$ cat src/rtl/enduro_fifo_reset_ctrl_if.sv
// Handshake bundle between the enduro FIFO reset sequencer and its surroundings.
// The slave modport is the sequencer's view; master is the requester/peer side.
interface enduro_fifo_reset_ctrl_if;
    logic flush_req;
    logic peer_ack;
    logic rst_req;
    logic local_rst;
    logic ready;
    logic busy;
    logic done;
    logic timeout_err;

    modport master (
        output flush_req,
        output peer_ack,
        input  rst_req,
        input  local_rst,
        input  ready,
        input  busy,
        input  done,
        input  timeout_err
    );

    modport slave (
        input  flush_req,
        input  peer_ack,
        output rst_req,
        output local_rst,
        output ready,
        output busy,
        output done,
        output timeout_err
    );
endinterface

$ cat src/rtl/enduro_fifo_reset_ctrl.sv
// Reset/flush sequencer for one side of the enduro FIFO: asserts and releases the
// cross-domain reset request, waits for the peer's acknowledge, flags a stuck peer.
module enduro_fifo_reset_ctrl #(
    parameter int HOLD_CYCLES    = 4,
    parameter int TIMEOUT_CYCLES = 256
) (
    input  logic                        clk,
    input  logic                        rst,
    enduro_fifo_reset_ctrl_if.slave     ctrl
);

    localparam int MAX_CYCLES = (HOLD_CYCLES > TIMEOUT_CYCLES) ? HOLD_CYCLES : TIMEOUT_CYCLES;
    localparam int CNT_W      = $clog2(MAX_CYCLES) + 1;

    localparam logic [CNT_W-1:0] HOLD_LAST = CNT_W'(HOLD_CYCLES - 1);
    localparam logic [CNT_W-1:0] TO_LAST   = CNT_W'(TIMEOUT_CYCLES - 1);
    localparam logic [CNT_W-1:0] CNT_MAX   = {CNT_W{1'b1}};

    typedef enum logic [2:0] {
        ST_ASSERT,
        ST_WAIT_ACK,
        ST_RELEASE,
        ST_WAIT_REL,
        ST_READY,
        ST_ERROR
    } state_t;

    state_t           state_q, state_d;
    logic [CNT_W-1:0] cnt_q, cnt_d;
    logic             rst_req_q, rst_req_d;
    logic             local_rst_q, local_rst_d;
    logic             ready_q, ready_d;
    logic             busy_q, busy_d;
    logic             done_q, done_d;
    logic             timeout_err_q, timeout_err_d;

    always_comb begin
        state_d = state_q;
        unique case (state_q)
            ST_ASSERT: begin
                if (cnt_q == HOLD_LAST) state_d = ST_WAIT_ACK;
            end
            // ack is checked first so a late ack on the last allowed cycle still wins
            ST_WAIT_ACK: begin
                if (ctrl.peer_ack)        state_d = ST_RELEASE;
                else if (cnt_q == TO_LAST) state_d = ST_ERROR;
            end
            ST_RELEASE: state_d = ST_WAIT_REL;
            ST_WAIT_REL: begin
                if (!ctrl.peer_ack)       state_d = ST_READY;
                else if (cnt_q == TO_LAST) state_d = ST_ERROR;
            end
            ST_READY: begin
                if (ctrl.flush_req) state_d = ST_ASSERT;
            end
            ST_ERROR: begin
                if (ctrl.flush_req) state_d = ST_ASSERT;
            end
            default: state_d = ST_ASSERT;
        endcase
    end

    always_comb begin
        if (state_d != state_q) begin
            cnt_d = '0;
        end else if (cnt_q != CNT_MAX) begin
            cnt_d = cnt_q + 1'b1;
        end else begin
            cnt_d = cnt_q;
        end
    end

    // Outputs decoded from the next state so they switch on the same edge as the state.
    always_comb begin
        rst_req_d     = (state_d == ST_ASSERT) || (state_d == ST_WAIT_ACK);
        local_rst_d   = (state_d != ST_READY);
        ready_d       = (state_d == ST_READY);
        busy_d        = (state_d == ST_ASSERT) || (state_d == ST_WAIT_ACK) ||
                        (state_d == ST_RELEASE) || (state_d == ST_WAIT_REL);
        done_d        = (state_d == ST_READY) && (state_q != ST_READY);
        timeout_err_d = (state_d == ST_ERROR);
    end

    always_ff @(posedge clk or posedge rst) begin
        if (rst) begin
            state_q       <= ST_ASSERT;
            cnt_q         <= '0;
            rst_req_q     <= 1'b1;
            local_rst_q   <= 1'b1;
            ready_q       <= 1'b0;
            busy_q        <= 1'b1;
            done_q        <= 1'b0;
            timeout_err_q <= 1'b0;
        end else begin
            state_q       <= state_d;
            cnt_q         <= cnt_d;
            rst_req_q     <= rst_req_d;
            local_rst_q   <= local_rst_d;
            ready_q       <= ready_d;
            busy_q        <= busy_d;
            done_q        <= done_d;
            timeout_err_q <= timeout_err_d;
        end
    end

    assign ctrl.rst_req     = rst_req_q;
    assign ctrl.local_rst   = local_rst_q;
    assign ctrl.ready       = ready_q;
    assign ctrl.busy        = busy_q;
    assign ctrl.done        = done_q;
    assign ctrl.timeout_err = timeout_err_q;

endmodule

$ cat src/flat_wrapper.sv
// flat-port wrapper written by rule: the top's interface ports become plain ports
module enduro_fifo_reset_ctrl_flat 
#(
    parameter int HOLD_CYCLES    = 4,
    parameter int TIMEOUT_CYCLES = 256
)
  (clk, rst, ctrl_flush_req, ctrl_peer_ack, ctrl_rst_req, ctrl_local_rst, ctrl_ready, ctrl_busy, ctrl_done, ctrl_timeout_err);
  enduro_fifo_reset_ctrl_if ctrl_i ();
  input  logic clk;
  input  logic rst;
  input wire logic [$bits(ctrl_i.flush_req)-1:0] ctrl_flush_req;
  input wire logic [$bits(ctrl_i.peer_ack)-1:0] ctrl_peer_ack;
  output wire logic [$bits(ctrl_i.rst_req)-1:0] ctrl_rst_req;
  output wire logic [$bits(ctrl_i.local_rst)-1:0] ctrl_local_rst;
  output wire logic [$bits(ctrl_i.ready)-1:0] ctrl_ready;
  output wire logic [$bits(ctrl_i.busy)-1:0] ctrl_busy;
  output wire logic [$bits(ctrl_i.done)-1:0] ctrl_done;
  output wire logic [$bits(ctrl_i.timeout_err)-1:0] ctrl_timeout_err;
  assign ctrl_i.flush_req = ctrl_flush_req;
  assign ctrl_i.peer_ack = ctrl_peer_ack;
  assign ctrl_rst_req = ctrl_i.rst_req;
  assign ctrl_local_rst = ctrl_i.local_rst;
  assign ctrl_ready = ctrl_i.ready;
  assign ctrl_busy = ctrl_i.busy;
  assign ctrl_done = ctrl_i.done;
  assign ctrl_timeout_err = ctrl_i.timeout_err;
  enduro_fifo_reset_ctrl #(.HOLD_CYCLES(HOLD_CYCLES), .TIMEOUT_CYCLES(TIMEOUT_CYCLES)) u_core (.clk(clk), .rst(rst), .ctrl(ctrl_i));
endmodule
$ cat config.mk
export PLATFORM = asap7
export DESIGN_NAME = enduro_fifo_reset_ctrl_flat
export DESIGN_NICKNAME = d
export VERILOG_FILES = /design/src/rtl/enduro_fifo_reset_ctrl_if.sv /design/src/rtl/enduro_fifo_reset_ctrl.sv /design/src/flat_wrapper.sv
export SDC_FILE = /design/constraint.sdc
export NUM_CORES = 1
export LEC_CHECK = 0
export ABC_AREA = 0
export BUFFER_PORTS_ARGS = -buffer_cell BUFx2_ASAP7_75t_R
export CELL_PAD_IN_SITES_DETAIL_PLACEMENT = 0
export CELL_PAD_IN_SITES_GLOBAL_PLACEMENT = 1
export CORE_MARGIN = 2
export CORE_UTILIZATION = 42
export CORNER = WC
export CTS_CLUSTER_SIZE = 28
export DETAILED_ROUTE_END_ITERATION = 10
export PLACE_DENSITY_LB_ADDON = 0.1
export SYNTH_ARGS = -nofsm -noshare
export SYNTH_HDL_FRONTEND = slang
export SYNTH_SLANG_ARGS = --single-unit
$ cat constraint.sdc
# times in ps, capacitances in fF
create_clock -name clk -period 505 [get_ports clk]
set_clock_uncertainty 5 [all_clocks]
set_input_delay 75.75 -clock clk [delete_from_list [all_inputs] [get_ports clk]]
set_output_delay 75.75 -clock clk [all_outputs]
set_load 2 [all_outputs]
== Yosys cells after proc, flatten, opt, wreduce, memory -nomap -nowiden ==
Index checks and enable logic that the tools add are counted.
Cells by class
  add/subtract/negate cells: 1
  equality and inequality tests: 16
  mux-type cells: 8
  reductions and logical operators: 8
Operators by type and width (count)
  $mux W9: 2
  $mux W3: 5
  $pmux W3 S5: 1
  $eq A3 B2 Y1 const B: 4
  $eq A3 B3 Y1 const B: 4
  $add A9 B1 Y9 const B: 1
  $eq A9 B2 Y1 const B: 1
  $eq A9 B8 Y1 const B: 1
  $ne A9 B9 Y1 const B: 1
  $eq A3 B1 Y1 const B: 2
  $logic_not A3 Y1: 2
  $ne A3 B3 Y1 const B: 2
  $logic_or A1 B1 Y1: 3
  $ne A3 B3 Y1: 1
  $reduce_bool A2 Y1: 1
  $reduce_or A2 Y1: 1
  $logic_and A1 B1 Y1: 1
Storage, ports and cells
  flip-flop bits (word level): 18
  input bits: 4
  output and inout port bits: 6
  word-level logic and storage cells: 41

== Depth between registers and ports, before layout ==
Gate-level depths: netlist of run 1.
  word-level depth: 8
  depth in mapped cells: 9
  gate-level depth less buffers: 6

== Worst setup path after synthesis of run 1 ==
No wires, ideal clock.
  path type: reg2reg
  start point: reg u_core.cnt_q[1]
  end point: reg u_core.cnt_q[2]
  library setup time: 10.6 ps
  data arrival time: 505.8 ps
  data required time: 489.4 ps
  path slack: -16.4 ps
  cell stages (with the launch flop): 9
  path buffers: 2
  period minus slack after synthesis: 521.4 ps
  cells stage by stage: DFFASRHQNx1 OR4x2 OR3x1 OA211x2 OA21x2 AO32x1 BUFx6f OA211x2 BUFx6f
On the way
  word-level cells in the longest chain between the ends: 6
  elaborated cells on any way between the ends: 13
  those cells by class: 1 x add/sub; 4 x eq/ne; 7 x mux; 1 x reduce/logical
RTL lines
  start: declaration: line enduro_fifo_reset_ctrl.sv:29  | logic [CNT_W-1:0] cnt_q, cnt_d;
  start signal: assignment: line enduro_fifo_reset_ctrl.sv:96  | cnt_q <= cnt_d;
  $eq A9 B8 Y1: line enduro_fifo_reset_ctrl.sv:46, enduro_fifo_reset_ctrl.sv:51
  $mux W3: line enduro_fifo_reset_ctrl.sv:46, enduro_fifo_reset_ctrl.sv:51
  $mux W3, on equally long branches: line enduro_fifo_reset_ctrl.sv:45, enduro_fifo_reset_ctrl.sv:50
  $pmux W3 S5: line enduro_fifo_reset_ctrl.sv:39  | unique case (state_q)
  $ne A3 B3 Y1: line enduro_fifo_reset_ctrl.sv:64  | if (state_d != state_q) begin
  $mux W9 or $reduce_bool A2 Y1 (tied branches)
Parallel ways exist; a longest one is shown, timed or not. The select of a mux whose other input is x is not followed.
A chain may end at the register's enable or synchronous reset.

== Worst setup path in the final report of run 1 ==
  start point: reg u_core.cnt_q[6]
  end point: reg u_core.cnt_q[5]
Same word-level chain as after synthesis.

==> results of run 1 <==
-- critical path, cell delays in order, from the launching register on --
cell and delay (ps):
DFFASRHQNx1 118, OR4x2 89, OR3x1 52, OA211x2 50, OA21x2 27, AO32x1 66
BUFx2 44, AND2x2 31
-- registers in the layout, indices dropped and copies added, names as in the netlist --
signal	flops
u_core.ctrl.local_rst	1
u_core.ctrl.timeout_err	1
u_core.ctrl.rst_req	1
u_core.ctrl.done	1
u_core.state_q	3
u_core.ctrl.ready	1
u_core.ctrl.busy	1
u_core.cnt_q	9
-- path summary, 6_finish.rpt --
path	slack, ps	to	start	depth (start not counted)
worst max register to register	25	u_core.cnt_q[5]	u_core.cnt_q[6]	7
worst min register to register	109	u_core.cnt_q[4]	u_core.cnt_q[4]	2
worst min-delay path	20	u_core.state_q[0]	rst	2
min in group clk	61	u_core.state_q[2]	ctrl_flush_req	3
worst max-delay path	25	u_core.cnt_q[5]	u_core.cnt_q[6]	7
max in group asynchronous	359	u_core.cnt_q[7]	rst	3
-- metrics by stage --
stage          setup WS, ps  std cells
2_1_floorplan         -14.6        114
3_3_place_gp           28.4        166
3_5_place_dp           25.3        166
4_1_cts                25.0        170
5_1_grt                12.7        170
6_report               25.0        170
-- layout by cell type, fill, tap and decap left out, types with 6 or more instances in the layout --
cell type and instances:
NAND2x1 6, INVx1 17, DFFASRHQNx1 18, TIEHIx1 18, BUFx2 22, NOR2x1 7
-- power by group through the flow --
stage / clock network, mW / registers [mW] / logic (mW)
2_1_floorplan: 0 / 0.0428 / 0.0501
4_1_cts: 0.0206 / 0.0421 / 0.0540
3_5_place_dp: 0 / 0.0430 / 0.0539
6_report: 0.0200 / 0.0421 / 0.0535
3_3_place_gp: 0 / 0.0429 / 0.0541
5_1_grt: 0.0217 / 0.0428 / 0.0569
-- routing by layer --
layer / up-vias / track usage, %
M7: - / 0
M3: 30 / 5.17
M2: 493 / 5.87
M4: 8 / 1.08
M5: 0 / 1.64
M1: 360 / -
M6: 0 / 0
-- logic make-up (layout without fill, tap and decap cells) --
kind of cell | Yosys count | count (layout) | share of synthesized area, %
simple gates | 34 | 34 | 23.0
buf+inv | 24 | 40 | 11.2
fa+ha+maj | 1 | 1 | 0.950
other cells | 1 | 18 | 0.317
compound gates | 17 | 17 | 12.8
flops | 18 | 18 | 49.4
xor+xnor | 2 | 2 | 2.32
-- final cells by class --
cell class | count | area [um2]
Tap cell | 40 | 1.17
Fill cell | 171 | 13.9
Tie cell | 18 | 0.787
Sequential cell | 18 | 6.82
Inverter | 17 | 0.744
Clock buffer | 4 | 0.394
Multi-Input combinational cell | 54 | 5.39
Timing Repair Buffer | 19 | 1.39
==> impl_metrics.csv, run 1 <==
group,metric,value,unit
clock_network,path_clk_slew,48,ps
sta,final_max_slew_viol_count,0,
floorplanning,floorplan.initialDensity,45.1,%
synthesis,synthFlopType,"DFFASRHQNx1",
synthesis,netlist_instances,97,
synthesis,ys_warn_count,1,
clock_network,insertion_delay,67,ps
clock_network,cts_tree,"done",
setup_path,required,569,ps
drt,avgViaCountPerCell,5.24,
synthesis,synth_area,13.8,um2
sta,whs,19.5,ps
setup_path,worstSetupEndpointType,"flop",
floorplanning,core-area,30.6,um2
drt,dr_wl_m4,12,um
global_route,grt_pass1_wl,357,um
sta,slew_headroom,61.6,%
synthesis,synth-seq-cells,18,
clock_network,cts_buffers,3,
synthesis,synth_top_area_share,49.4,%
floorplanning,ios,10,
floorplanning,row_count,20,
drt,detail-route-antenna-nets,0,
setup_path,criticalPathCategory,"reg -> reg",
floorplanning,die_w,9.73,um
sta,worst_pin_slew,123,ps
place,io_buffers,9,
setup_path,cp.arrival,544,ps
drt,route.m3.wl,98,um
power_and_ir_drop,p_leak,157,nW
layout,layout.nets,135,
power_and_ir_drop,pwr-share-seq,36.4,%
power_and_ir_drop,vdd_drop_max,0.00391,V
synthesis,ys_top_cells_by_count,"DFFASRHQNx1 (18), INVx1 (17), NOR2x1 (7)",
layout,final_area,16.7,um2
layout,fin_util,54.5,%
drt,vias,891,
sta,setup_viol,0,
sta,max_freq,2080,MHz
setup_path,cp_max_fo,7,
synthesis,synth.area.top_cells,"DFFASRHQNx1 (49%), INVx1 (5.4%), NOR2x1 (4.4%), BUFx6f (4.2%), NAND2x1 (3.8%)",
global_route,grt_util_all_layers,2.81,%
synthesis,synth_top_cell_by_area,"DFFASRHQNx1",
floorplanning,die_y,9.73,um
floorplanning,die_area,94.7,um2
clock_network,post-cts-setup-buffer-count,0,
synthesis,avgSynthCellArea,0.142,um2
power_and_ir_drop,switchingPower,0.0428,mW
run,maxCapViolCount,0,
drt,routed_wl,204,um
clock_network,ctsHoldBuffers,0,
synthesis,async_flop_share,100,%
drt,drc_errors,0,
synthesis,synth.distinct_cells,23,
power_and_ir_drop,internal_power,0.0726,mW
clock_network,cts_resized,0,
clock_network,clkSinkCount,18,
sta,rsz0062_at_grt,"no",
sta,finalCriticalPeriod,480,ps
clock_network,htreeDepth,1,
drt,wl_m2,80,um
power_and_ir_drop,power_switching_share,37.0,%
global_route,grt_max_degree,11,
synthesis,yosysMostFrequentCell,"DFFASRHQNx1",
power_and_ir_drop,comb_power_share,46.3,%
min_path,hp-class,"in -> async",
sta,finalCritPeriodShare,95.1,%
layout,drive_above_1_share,32.3,%
drt,top_layer_used,"M5",
setup_path,crit_path_start_kind,"flop",
sta,finalSetupTns,0,ps
power_and_ir_drop,power,0.116,mW
drt,wl_per_cell,1.20,um
clock_network,clockBufferDepth,2,
clock_network,root_buffer,"BUFx2",
sta,hold_viol,0,
place,dp_hpwl,164,um
power_and_ir_drop,powerDensity,6920,mW/mm2
synthesis,seq_area_frac_synth,49.4,%
global_route,overflow,0,
place,gp_congestion,0.467,
place,place_area,16.3,um2
layout,diodes,0,
layout,area_growth,20.9,%
global_route,grt_pass1_vias,848,
drt,dr.pass1.iters,2,
power_and_ir_drop,clkPwrFrac,17.3,%
run_status,status,"finished, final reports clean",
drt,drt_iter0_markers,16,
(Power assumes the default switching activity.)
==> run 2: changes to the inputs <==
Settings changed: CORE_UTILIZATION 42 to 44, CTS_BUF_LIST set to BUFx8_ASAP7_75t_R, RECOVER_POWER set to 25.
==> impl_metrics.csv, run 2 (synthesized netlist as in run 1, its figures left out) <==
group,metric,value,unit
global_route,overflow,0,
clock_network,clkSinkCount,18,
setup_path,cp.arrival,538,ps
sta,layout_setup_ws,16.7,ps
sta,finalCriticalPeriod,488,ps
power_and_ir_drop,p_leak,160,nW
floorplanning,row_count,20,
power_and_ir_drop,vdd_drop_max,0.00432,V
setup_path,criticalPathCategory,"reg -> reg",
run,maxCapViolCount,0,
place,io_buffers,9,
global_route,grt_max_degree,12,
clock_network,cts_tree,"done",
sta,hold_viol,0,
sta,setup_viol,0,
place,gp_congestion,0.513,
clock_network,insertion_delay,62,ps
floorplanning,die_y,9.60,um
min_path,hp-class,"in -> async",
sta,slew_headroom,63.6,%
setup_path,cp_max_fo,9,
clock_network,path_clk_slew,21,ps
clock_network,clockBufferDepth,2,
setup_path,reg2reg_slack,17,ps
sta,whs,31.1,ps
sta,max_freq,2050,MHz
clock_network,htreeDepth,1,
layout,drive_above_1_share,30.7,%
setup_path,crit_end,"u_core.cnt_q[2]",
setup_path,worstSetupEndpointType,"flop",
setup_path,required,555,ps
setup_path,crit_path_start,"u_core.cnt_q[5]",
setup_path,crit_path_start_kind,"flop",
sta,worst_pin_slew,116,ps
place,post-place-cells,163,
layout,layout.nets,132,
sta,final_max_slew_viol_count,0,
layout,area_growth,21.5,%
drt,drt_iter0_markers,25,
global_route,grt_pass1_vias,888,
layout,top_regs,"u_core.cnt_q (9), u_core.state_q (3)",
floorplanning,die_area,92.2,um2
floorplanning,floorplan.initialDensity,46.4,%
global_route,grt_pass1_wl,367,um
run_status,status,"finished, final reports clean",
sta,rsz0062_at_grt,"no",
drt,vias,893,
floorplanning,core-area,29.7,um2
place,dp_hpwl,167,um
drt,avgViaCountPerCell,5.35,
layout,regMostFlops,"u_core.cnt_q",
clock_network,root_buffer,"BUFx8",
clock_network,post-cts-setup-buffer-count,0,
drt,detail-route-antenna-nets,0,
drt,routed_wl,211,um
global_route,grt_util_all_layers,3.07,%
sta,finalSetupTns,0,ps
clock_network,cts_buffers,3,
drt,wl_per_cell,1.26,um
layout,largest_reg_flops,9,
drt,drc_errors,0,
setup_path,r2r_end,"u_core.cnt_q[2]",
clock_network,cts_resized,0,
layout,nFillCells,155,
power_and_ir_drop,power,0.125,mW
floorplanning,die_w,9.60,um
floorplanning,ios,10,
sta,finalCritPeriodShare,96.7,%
setup_path,r2r-start,"u_core.cnt_q[5]",
setup_path,rr_worst_depth,6,
power_and_ir_drop,powerDensity,7430,mW/mm2
place,pre_cts_ws,16.5,ps
drt,dr.pass1.iters,2,
layout,final_cell_mix,"DFFASRHQNx1 (18), TIEHIx1 (18), INVx1 (17), BUFx2 (16), NOR2x1 (7)",
layout,fin_cells,167,
clock_network,ctsHoldBuffers,0,
layout,diodes,0,
==> run 2: cell types whose count changed in the layout (fill, tap and decap cells not counted) <==
cell   before  now
BUFx2      22   16
BUFx8       1    4
==> run 2: worst max-delay path, cell delays in order (launching register included) <==
cell and delay, ps:
DFFASRHQNx1 110, OR4x2 79, OR3x1 59, OA211x2 55, OA21x2 28, AO32x1 72, OA211x2 71
==> run 2: worst min-delay path by stage <==
stage | start | endpoint | slack [ps] | depth (start not counted)
floorplan | rst | u_core.cnt_q[0] | 102 | 1
global placement | rst | u_core.ctrl.ready | 104 | 2
detailed placement | rst | u_core.ctrl.ready | 105 | 2
CTS | rst | u_core.ctrl.ready | 32 | 2
global route | rst | u_core.ctrl.ready | 37 | 2
finish | rst | u_core.ctrl.ready | 31 | 2
==> run 2: area by class of cell <==
cell class | count | area (um2) | area share, %
flip-flops and latches | 18 | 6.82 | 40.7
multi-input cells | 54 | 5.39 | 32.1
repair buffers | 16 | 1.17 | 6.95
well taps | 40 | 1.17 | 6.95
tie cells | 18 | 0.787 | 4.69
inverters | 17 | 0.744 | 4.43
clock buffers | 4 | 0.700 | 4.17
==> run 2: where the power goes <==
part	total (mW)	switching [mW]	internal, mW
Sequential	0.0424	0.00493	0.0375
Clock	0.0316	0.0106	0.0210
Combinational	0.0507	0.0273	0.0232
==> run 2: routing by layer <==
metal  GRT usage, %  vias to the layer above  wire (um)
M7                0                        -          0
M4             1.26                        6         15
M1                -                      354          -
M6                0                        0          0
M2             5.92                      492         79
M5             1.05                        0          3
M3             6.62                       41        112
==> run 2: through the flow <==
step	instance area, um2	utilization (%)
global route	16.8	56.4
global placement	16.1	54.1
detailed placement	16.1	54.1
CTS	16.8	56.4
finish	16.8	56.4
floorplan	14.6	-
